<file path="config.mk">
export PLATFORM = ihp-sg13g2
export DESIGN_NAME = writeback_unit_flat
export DESIGN_NICKNAME = d
export VERILOG_FILES = /design/src/rtl/writeback_unit_pkg.sv /design/src/rtl/writeback_unit_if.sv /design/src/rtl/writeback_unit_load_scoreboard.sv /design/src/rtl/writeback_unit.sv /design/src/flat_wrapper.sv
export SDC_FILE = /design/constraint.sdc
export NUM_CORES = 1
export LEC_CHECK = 0
export BUFFER_PORTS_ARGS = -buffer_cell sg13g2_buf_2
export CAP_MARGIN = 25
export CORE_MARGIN = 24
export CORE_UTILIZATION = 32
export CTS_CLUSTER_DIAMETER = 40
export CTS_CLUSTER_SIZE = 6
export DETAILED_ROUTE_END_ITERATION = 16
export GPL_TIMING_DRIVEN = 0
export HOLD_SLACK_MARGIN = 0.15
export PLACE_DENSITY_LB_ADDON = 0.3
export SYNTH_ARGS = -nofsm -noshare
export SYNTH_HDL_FRONTEND = slang
export SYNTH_HIERARCHICAL = 1
export SYNTH_SLANG_ARGS = --single-unit
</file>
<file path="constraint.sdc">
create_clock -name clk -period 1.33 [get_ports clk]
set_input_delay 0.1995 -clock clk [delete_from_list [all_inputs] [get_ports clk]]
set_output_delay 0.1995 -clock clk [all_outputs]
set_load 0.005 [all_outputs]
</file>
<file path="src/rtl/writeback_unit_pkg.sv">
// rtl/writeback_unit_pkg.sv - shared constants and request type for the writeback unit
package writeback_unit_pkg;

  localparam int XLEN      = 32;
  localparam int NREG      = 32;
  localparam int REG_IDX_W = $clog2(NREG);

  typedef struct packed {
    logic                 valid;
    logic [REG_IDX_W-1:0] rd;
    logic [XLEN-1:0]      data;
  } wb_req_t;

endpackage

</file>
<file path="src/rtl/writeback_unit_if.sv">
// rtl/writeback_unit_if.sv - writeback bus; WRITEBACK_BYPASS_EN adds forwarding signals
interface writeback_unit_if;
  import writeback_unit_pkg::*;

  logic                 alu_valid;
  logic [REG_IDX_W-1:0] alu_rd;
  logic [XLEN-1:0]      alu_data;
  logic                 ld_valid;
  logic                 ld_ready;
  logic [REG_IDX_W-1:0] ld_rd;
  logic [XLEN-1:0]      ld_data;
  logic                 ld_issue;
  logic [REG_IDX_W-1:0] ld_issue_rd;
  logic [REG_IDX_W-1:0] rs1;
  logic [REG_IDX_W-1:0] rs2;
  logic                 rs1_busy;
  logic                 rs2_busy;
  logic [REG_IDX_W-1:0] rd;
  logic [XLEN-1:0]      writeData;
  logic                 regWrite;
`ifdef WRITEBACK_BYPASS_EN
  logic                 rs1_fwd;
  logic                 rs2_fwd;
  logic [XLEN-1:0]      fwd_data;

  modport master (
    output alu_valid, alu_rd, alu_data, ld_valid, ld_rd, ld_data,
           ld_issue, ld_issue_rd, rs1, rs2,
    input  ld_ready, rs1_busy, rs2_busy, rd, writeData, regWrite,
           rs1_fwd, rs2_fwd, fwd_data
  );
  modport slave (
    input  alu_valid, alu_rd, alu_data, ld_valid, ld_rd, ld_data,
           ld_issue, ld_issue_rd, rs1, rs2,
    output ld_ready, rs1_busy, rs2_busy, rd, writeData, regWrite,
           rs1_fwd, rs2_fwd, fwd_data
  );
`else
  modport master (
    output alu_valid, alu_rd, alu_data, ld_valid, ld_rd, ld_data,
           ld_issue, ld_issue_rd, rs1, rs2,
    input  ld_ready, rs1_busy, rs2_busy, rd, writeData, regWrite
  );
  modport slave (
    input  alu_valid, alu_rd, alu_data, ld_valid, ld_rd, ld_data,
           ld_issue, ld_issue_rd, rs1, rs2,
    output ld_ready, rs1_busy, rs2_busy, rd, writeData, regWrite
  );
`endif

endinterface

</file>
<file path="src/rtl/writeback_unit_load_scoreboard.sv">
// rtl/writeback_unit_load_scoreboard.sv - outstanding-load tracking and RAW busy lookup
// WRITEBACK_BYPASS_EN drops the staged write from busy and reports it as a forward hit.
module load_scoreboard
  import writeback_unit_pkg::*;
(
  input  logic                 clk,
  input  logic                 reset,
  input  logic                 issue_valid,
  input  logic [REG_IDX_W-1:0] issue_rd,
  input  logic                 done_valid,
  input  logic [REG_IDX_W-1:0] done_rd,
  input  logic                 alu_valid,
  input  logic [REG_IDX_W-1:0] alu_rd,
  input  logic                 stage_valid,
  input  logic [REG_IDX_W-1:0] stage_rd,
  input  logic [REG_IDX_W-1:0] rs1,
  input  logic [REG_IDX_W-1:0] rs2,
`ifdef WRITEBACK_BYPASS_EN
  output logic                 rs1_fwd,
  output logic                 rs2_fwd,
`endif
  output logic                 rs1_busy,
  output logic                 rs2_busy
);

  logic [NREG-1:0] pending;
  logic [NREG-1:0] pending_nxt;
  logic            rs1_hit;
  logic            rs2_hit;

  // Clear first so a same-cycle reissue of the completing index stays pending.
  always_comb begin
    pending_nxt = pending;
    if (done_valid) pending_nxt[done_rd] = 1'b0;
    if (issue_valid && issue_rd != '0) pending_nxt[issue_rd] = 1'b1;
    pending_nxt[0] = 1'b0;
  end

  always_ff @(posedge clk or posedge reset) begin
    if (reset) pending <= '0;
    else       pending <= pending_nxt;
  end

  assign rs1_hit = stage_valid && (stage_rd == rs1);
  assign rs2_hit = stage_valid && (stage_rd == rs2);

`ifdef WRITEBACK_BYPASS_EN
  assign rs1_fwd  = rs1_hit;
  assign rs2_fwd  = rs2_hit;
  assign rs1_busy = (rs1 != '0) && pending[rs1];
  assign rs2_busy = (rs2 != '0) && pending[rs2];
`else
  assign rs1_busy = (rs1 != '0) && (pending[rs1] || rs1_hit);
  assign rs2_busy = (rs2 != '0) && (pending[rs2] || rs2_hit);
`endif

  // Decode must never double-issue a pending register nor let the ALU overtake a load.
  a_issue_pending: assert property (@(posedge clk) disable iff (reset)
    !(issue_valid && issue_rd != '0 && pending[issue_rd] && !(done_valid && done_rd == issue_rd)));
  a_alu_pending: assert property (@(posedge clk) disable iff (reset)
    !(alu_valid && pending[alu_rd]));

endmodule

</file>
<file path="src/rtl/writeback_unit.sv">
// rtl/writeback_unit.sv - ALU/load write-port arbiter with staged write and load scoreboard
// WRITEBACK_BYPASS_EN exposes the staged write as a one-cycle forward.
module writeback_unit
  import writeback_unit_pkg::*;
(
  input  logic           clk,
  input  logic           reset,
  writeback_unit_if.slave bus
);

  wb_req_t alu_req;
  wb_req_t ld_req;
  wb_req_t stage_d;
  wb_req_t stage_q;
  logic    ld_fire;

  // ALU results cannot stall, so loads only get the port on ALU-idle cycles.
  assign ld_fire = bus.ld_valid && !bus.alu_valid;
  assign alu_req = '{valid: bus.alu_valid, rd: bus.alu_rd, data: bus.alu_data};
  assign ld_req  = '{valid: ld_fire, rd: bus.ld_rd, data: bus.ld_data};

  always_comb begin
    stage_d       = stage_q;
    stage_d.valid = 1'b0;
    if (alu_req.valid)     stage_d = alu_req;
    else if (ld_req.valid) stage_d = ld_req;
  end

  always_ff @(posedge clk or posedge reset) begin
    if (reset) stage_q <= '0;
    else       stage_q <= stage_d;
  end

  assign bus.ld_ready  = !bus.alu_valid;
  assign bus.regWrite  = stage_q.valid;
  assign bus.rd        = stage_q.rd;
  assign bus.writeData = stage_q.data;

`ifdef WRITEBACK_BYPASS_EN
  assign bus.fwd_data = stage_q.data;
`endif

  load_scoreboard u_scoreboard (
    .clk         (clk),
    .reset       (reset),
    .issue_valid (bus.ld_issue),
    .issue_rd    (bus.ld_issue_rd),
    .done_valid  (ld_fire),
    .done_rd     (bus.ld_rd),
    .alu_valid   (bus.alu_valid),
    .alu_rd      (bus.alu_rd),
    .stage_valid (stage_q.valid),
    .stage_rd    (stage_q.rd),
    .rs1         (bus.rs1),
    .rs2         (bus.rs2),
`ifdef WRITEBACK_BYPASS_EN
    .rs1_fwd     (bus.rs1_fwd),
    .rs2_fwd     (bus.rs2_fwd),
`endif
    .rs1_busy    (bus.rs1_busy),
    .rs2_busy    (bus.rs2_busy)
  );

endmodule
</file>
<file path="src/flat_wrapper.sv">
// flat-port wrapper written by rule: the top's interface ports become plain ports
module writeback_unit_flat import writeback_unit_pkg::*;
  (clk, reset, bus_alu_valid, bus_alu_rd, bus_alu_data, bus_ld_valid, bus_ld_rd, bus_ld_data, bus_ld_issue, bus_ld_issue_rd, bus_rs1, bus_rs2, bus_ld_ready, bus_rs1_busy, bus_rs2_busy, bus_rd, bus_writeData, bus_regWrite);
  writeback_unit_if bus_i ();
  input  logic clk;
  input  logic reset;
  input wire logic [$bits(bus_i.alu_valid)-1:0] bus_alu_valid;
  input wire logic [$bits(bus_i.alu_rd)-1:0] bus_alu_rd;
  input wire logic [$bits(bus_i.alu_data)-1:0] bus_alu_data;
  input wire logic [$bits(bus_i.ld_valid)-1:0] bus_ld_valid;
  input wire logic [$bits(bus_i.ld_rd)-1:0] bus_ld_rd;
  input wire logic [$bits(bus_i.ld_data)-1:0] bus_ld_data;
  input wire logic [$bits(bus_i.ld_issue)-1:0] bus_ld_issue;
  input wire logic [$bits(bus_i.ld_issue_rd)-1:0] bus_ld_issue_rd;
  input wire logic [$bits(bus_i.rs1)-1:0] bus_rs1;
  input wire logic [$bits(bus_i.rs2)-1:0] bus_rs2;
  output wire logic [$bits(bus_i.ld_ready)-1:0] bus_ld_ready;
  output wire logic [$bits(bus_i.rs1_busy)-1:0] bus_rs1_busy;
  output wire logic [$bits(bus_i.rs2_busy)-1:0] bus_rs2_busy;
  output wire logic [$bits(bus_i.rd)-1:0] bus_rd;
  output wire logic [$bits(bus_i.writeData)-1:0] bus_writeData;
  output wire logic [$bits(bus_i.regWrite)-1:0] bus_regWrite;
  assign bus_i.alu_valid = bus_alu_valid;
  assign bus_i.alu_rd = bus_alu_rd;
  assign bus_i.alu_data = bus_alu_data;
  assign bus_i.ld_valid = bus_ld_valid;
  assign bus_i.ld_rd = bus_ld_rd;
  assign bus_i.ld_data = bus_ld_data;
  assign bus_i.ld_issue = bus_ld_issue;
  assign bus_i.ld_issue_rd = bus_ld_issue_rd;
  assign bus_i.rs1 = bus_rs1;
  assign bus_i.rs2 = bus_rs2;
  assign bus_ld_ready = bus_i.ld_ready;
  assign bus_rs1_busy = bus_i.rs1_busy;
  assign bus_rs2_busy = bus_i.rs2_busy;
  assign bus_rd = bus_i.rd;
  assign bus_writeData = bus_i.writeData;
  assign bus_regWrite = bus_i.regWrite;
  writeback_unit u_core (.clk(clk), .reset(reset), .bus(bus_i));
endmodule
</file>
==> results.yml, run 1 <==
pwr:
  p_leak_uw: 0.793
  cellPowerDensity_nw_per_um2: 693
  ir_drop_mv: 21.8
  total_power_uw: 6970
run:
  cap_violations: 0
placement:
  portBuffers: 133
  routabilityCongestion: 0.581
  hpwl_um: 15000
  dpl.cell_count: 481
worst_setup_path:
  crit_fanout: 8
  crit_family: "buffers and inverters"
  crit_path_end_kind: "primary output"
  cp-start-kind: "primary input"
  max_stage_delay_ps: 240
  crit_buf_inv: 4
  path_cells: "buf_2, buf_8, buf_4, mux4_1, mux2_1, a22oi_1, a21oi_2, buf_2"
  cp_data_required_time_ps: 1130
  cpMostUsedCell: "buf_2"
  cp.arrival_ps: 1200
  cp_slowest_cell: "mux4_1"
  crit_type: "primary input to primary output"
route:
  wl_metal4_um: 425
  wirelength_um: 19900
  wl_metal3_um: 8730
  via_per_inst: 6.22
  wl_metal2_um: 10800
  dr.pass1.iters: 4
  dr_total_vias: 3466
  drc: 0
  wl_per_cell_um: 35.7
  initialDrtViolationCount: 164
  drtAntennaViolNets: 0
cells_and_area:
  n_antenna_cell: 0
  nNetsFinal: 642
  areaGrowthSynthToFinish_pct: 41.9
  multiInputGateArea_um2: 3380
  utilization_pct: 47.0
  fin_cells: 557
  layout-drive-gt1-share_pct: 33.0
  fillers: 1237
  seq_area_um2: 3400
synthesis:
  ys_ff_latch: 69
  synthFlopType: "dfrbpq_1"
  syn_nets: 417
  ys_top_cells_by_count: "80 x mux2_1, 69 x dfrbpq_1, 62 x o21ai_1"
  synth.avg_cell_area_um2: 21.9
  yosysSeqAreaShare_pct: 47.7
  synth_top_cell_area_share_pct: 47.7
  yosys.cell_types.count: 29
  ys_top_cells_by_area: "dfrbpq_1 48%, mux2_1 20%, o21ai_1 7.9%"
  syn_area_um2: 7090
  yosys_warnings: 5
  netlist_instances: 323
  yosysMostFrequentCell: "mux2_1"
  synth_top_area_cell: "dfrbpq_1"
timing:
  rsz0062_at_grt: "true"
  hold_viol: 0
  tightestPinTransition_ps: 280
  fmax_mhz: 713
  drv_slew: 0
  setup_ws_ps: -72.6
  post-route-min-period_ps: 1400
  drv_fanout: 1
  min_period_over_period_pct: 105
  setup_tns_ps: -128
  holdWs_ps: 181
  maxSlewHeadroom_pct: 88.8
  setup_viol: 2
  worst_clock_skew_ps: 0
clock_tree:
  cts_buffers: 17
  cts.reportedPaths.clkPinSlew_ps: 30
  clk_latency_ps: 290
  cts_buffer_depth: 2
  htree_levels: 4
  root_buffer: "buf_8"
  clkSinkCount: 69
  cts_tree: "built"
global_routing:
  grt-ovfl-total: 0
  grt_max_degree: 17
  antenna_found_initial: 0
  grt.total_usage_pct: 6.89
  grt_pass1_wl_um: 29100
  grt_pass1_vias: 3720
floorplan:
  io_pins: 135
  fp.coreArea_um2: 21400
  rows: 38
  die_w_um: 197
  die_y_um: 197
  dieArea_um2: 38700
  initial_core_util_pct: 33.2
  tap_cells: 0
run_status:
  status: "finished, violations left"
  violations: "fanout limit, setup timing"
hold_path:
  hold_path.class: "primary input to register"
-- per-stage QoR --
step	setup WS, ps	cell area, um2
finish	-72.6	10100
CTS	-74.0	10000
detailed placement	-310	8480
floorplan	262	7090
global placement	-112	8290
global route	-164	10100
-- worst min-delay path, delay by kind of cell --
family	cells	cell delay, ps
simple gates	1	90
compound gates	1	70
buf+inv	1	80
-- report_power, final --
part	switching (uW)	internal (uW)
Combinational	434	624
Clock	755	1820
Sequential	143	3190
-- timing repair --
action / in CTS / in global routing
setup buffers: 10 / 0
pin swaps: 7 / 8
hold buffers: 38 / 0
hold endpoints to repair: 38 / 0
resized for setup: 20 / 3
endpoints found under the setup margin: 2 / 17
-- placed cells by master (no fill, tap or decap), types with 9 or more instances in the layout --
cell and n:
dfrbpq_1 58, mux2_1 80, nand2b_1 9, buf_16 19, mux4_1 14, buf_2 136
dfrbpq_2 11, dlygate4sd3_1 38, o21ai_1 62, nor2b_1 9, inv_1 16, buf_1 34
-- cell families after synthesis --
logic type	Yosys count	synth area share [%]
compound gates	70	9.24
mux	95	28.3
simple gates	60	7.99
xor+xnor	9	1.84
buf+inv	20	4.94
flops	69	47.7
-- state kept, by name, summed over array words and instances, names as in the netlist --
| signal | flops |
|---|---|
| u_core/bus.writeData | 32 |
| u_core/u_scoreboard/pending | 31 |
| u_core/bus.rd | 5 |
| u_core/bus.regWrite | 1 |
-- area by class of cell --
type | instances | area share (%)
flip-flops and latches | 69 | 33.8
clock inverters | 11 | 0.595
multi-input cells | 234 | 33.6
plain buffers | 15 | 3.21
clock buffers | 17 | 7.45
inverters | 5 | 0.271
repair buffers | 206 | 21.0
-- layer usage --
| layer | GRT usage, % | vias to the layer above | share of wire (%) |
|---|---|---|---|
| Metal1 | - | 1738 | - |
| Metal2 | 17.6 | 1668 | 54 |
| Metal3 | 10.7 | 60 | 44 |
| Metal4 | 0 | 0 | 2.1 |
| Metal5 | 0 | - | 0 |
-- path summary, 6_finish.rpt --
check                                             endpoint  slack (ps)                           start  depth (start not counted)
setup / recovery                              bus_rs1_busy         -70                      bus_rs1[0]                          8
hold / removal             u_core/u_scoreboard/pending[11]         180                    bus_ld_issue                          3
setup reg to reg                          u_core/bus.rd[4]         560                u_core/bus.rd[4]                          4
hold reg to reg             u_core/u_scoreboard/pending[2]         310  u_core/u_scoreboard/pending[2]                          2
max in group asynchronous         u_core/bus.writeData[28]         560                           reset                          5
min in group asynchronous              u_core/bus.regWrite         260                           reset                          3
Note: power is estimated with default switching activity, not from simulation.
==> run 2: changes to the inputs <==
Settings changed: ABC_AREA from default to 0, GPL_TIMING_DRIVEN 0 to default, PLACE_DENSITY from default to 0.54, PLACE_DENSITY_LB_ADDON 0.3 to default.
==> run 2 against run 1 <==
  * The run still ends with fanout limit, setup timing unresolved
  * Critical path type is now register to primary output
  * Via count fell by 1.9%
  * Critical endpoint is now bus_rs2_busy
  * Register-to-register slack improved by 150 ps
  * Die area unchanged
  * Largest cell class unchanged
==> results.yml, run 2 (synthesized netlist as in run 1, its figures left out) <==
route:
  drtAntennaViolNets: 0
  via_per_inst: 6.16
  dr.pass1.iters: 4
  wl_per_cell_um: 34.3
  drc: 0
  dr_total_vias: 3399
  wirelength_um: 18900
  initialDrtViolationCount: 186
pwr:
  p_leak_uw: 0.807
  ir_drop_mv: 17.2
  cellPowerDensity_nw_per_um2: 707
  total_power_uw: 6910
global_routing:
  grt.total_usage_pct: 6.50
  grt_pass1_wl_um: 27800
  grt-ovfl-total: 0
  antenna_found_initial: 0
  grt_max_degree: 17
  grt_pass1_vias: 3680
worst_setup_path:
  crit_fanout: 4
  cp_data_required_time_ps: 1130
  cp.arrival_ps: 1170
  max_stage_delay_ps: 210
  path_cells: "xnor2_1, nand3_1, nor4_2, buf_1, nor2_2, a22oi_1, buf_2"
  cp-start-kind: "register"
  rr_worst_depth: 3
  crit_family: "simple AND/OR/NAND/NOR gates"
  crit_type: "register to primary output"
  cp_num_cells: 7
  crit_path_end_kind: "primary output"
  cp_slowest_cell: "dfrbpq_2"
  crit_buf_inv: 2
cells_and_area:
  utilization_pct: 45.8
  final_area_um2: 9780
  areaGrowthSynthToFinish_pct: 38.0
  layout_commonest_cell: "buf_2"
  layout_common_cells: "137 x buf_2, 80 x mux2_1, 62 x o21ai_1"
  n_antenna_cell: 0
  nNetsFinal: 637
  largest_register_ffs: 32
  layout-drive-gt1-share_pct: 30.4
clock_tree:
  cts_buffers: 17
  cts_tree: "built"
  root_buffer: "buf_8"
  clkSinkCount: 69
  cts.reportedPaths.clkPinSlew_ps: 30
  cts_buffer_depth: 2
  htree_levels: 4
  clk_latency_ps: 290
placement:
  hpwl_um: 15100
  routabilityCongestion: 0.566
  portBuffers: 134
  place_area_um2: 8260
floorplan:
  fp.coreArea_um2: 21400
  dieArea_um2: 38700
  io_pins: 135
  die_y_um: 197
  rows: 38
  die_w_um: 197
  tap_cells: 0
  initial_core_util_pct: 33.2
run_status:
  violations: "fanout limit, setup timing"
  status: "finished, violations left"
timing:
  fmax_mhz: 729
  maxSlewHeadroom_pct: 88.9
  tightestPinTransition_ps: 278
  holdWs_ps: 153
  drv_fanout: 1
  setup_viol: 2
  post-route-min-period_ps: 1370
  worst_clock_skew_ps: 0
  min_period_over_period_pct: 103
  setup_ws_ps: -42.3
  rsz0062_at_grt: "true"
  hold_viol: 0
  drv_slew: 0
run:
  cap_violations: 0
hold_path:
  hold_path.class: "primary input to async pin"
run 2: changes by cell type in the layout (fill, tap and decap cells not counted), sizes merged:
| cell | delta |
|---|---|
| buf | -6 |
| dlygate4sd3 | +1 |
run 2: routing by layer:
metal | track usage [%] | up-vias | share of wire [%] | wire length (um)
Metal1 | - | 1717 | - | -
Metal2 | 16.6 | 1625 | 55 | 10500
Metal3 | 10.1 | 57 | 43 | 8220
Metal4 | 0 | 0 | 1.3 | 253
Metal5 | 0 | - | 0 | 0
run 2: through the flow:
stage | worst slack [ps] | cells | setup TNS (ps)
finish | -42.3 | 552 | -72.2
global route | -128 | 552 | -239
CTS | -47.4 | 549 | -73.0
detailed placement | 25.2 | 477 | 0
global placement | 33.3 | 477 | 0
floorplan | 262 | 323 | 0
run 2: path summary, 6_finish.rpt:
check                                                from                               to  slack [ps]
max in group asynchronous                           reset         u_core/bus.writeData[20]         760
hold reg to reg            u_core/u_scoreboard/pending[5]   u_core/u_scoreboard/pending[5]         310
min in group clk                             bus_ld_issue  u_core/u_scoreboard/pending[11]         180
hold / removal                                      reset         u_core/bus.writeData[17]         150
setup / recovery                         u_core/bus.rd[0]                     bus_rs2_busy         -40
setup reg to reg                         u_core/bus.rd[0]                 u_core/bus.rd[0]         710
run 2: report_power, final:
group | internal (uW) | total [uW] | switching [uW]
combinational | 585 | 972 | 387
sequential | 3190 | 3380 | 184
clock | 1820 | 2570 | 745
run 2: what timing repair did:
action                     4_1_cts  5_1_grt
hold buffers                    39        0
setup buffers                    5        3
setup endpoints to repair        2        2
hold endpoints to repair        39        0
gates resized for setup          8        1
pin swaps                        3        4
run 2: layout make-up:
cell class              instances  area, um2
fillers                      1240      11600
flip-flops and latches         69       3400
multi-input cells             234       3360
repair buffers                216       2190
clock buffers                  17        749
clock inverters                11       59.9
inverters                       5       27.2
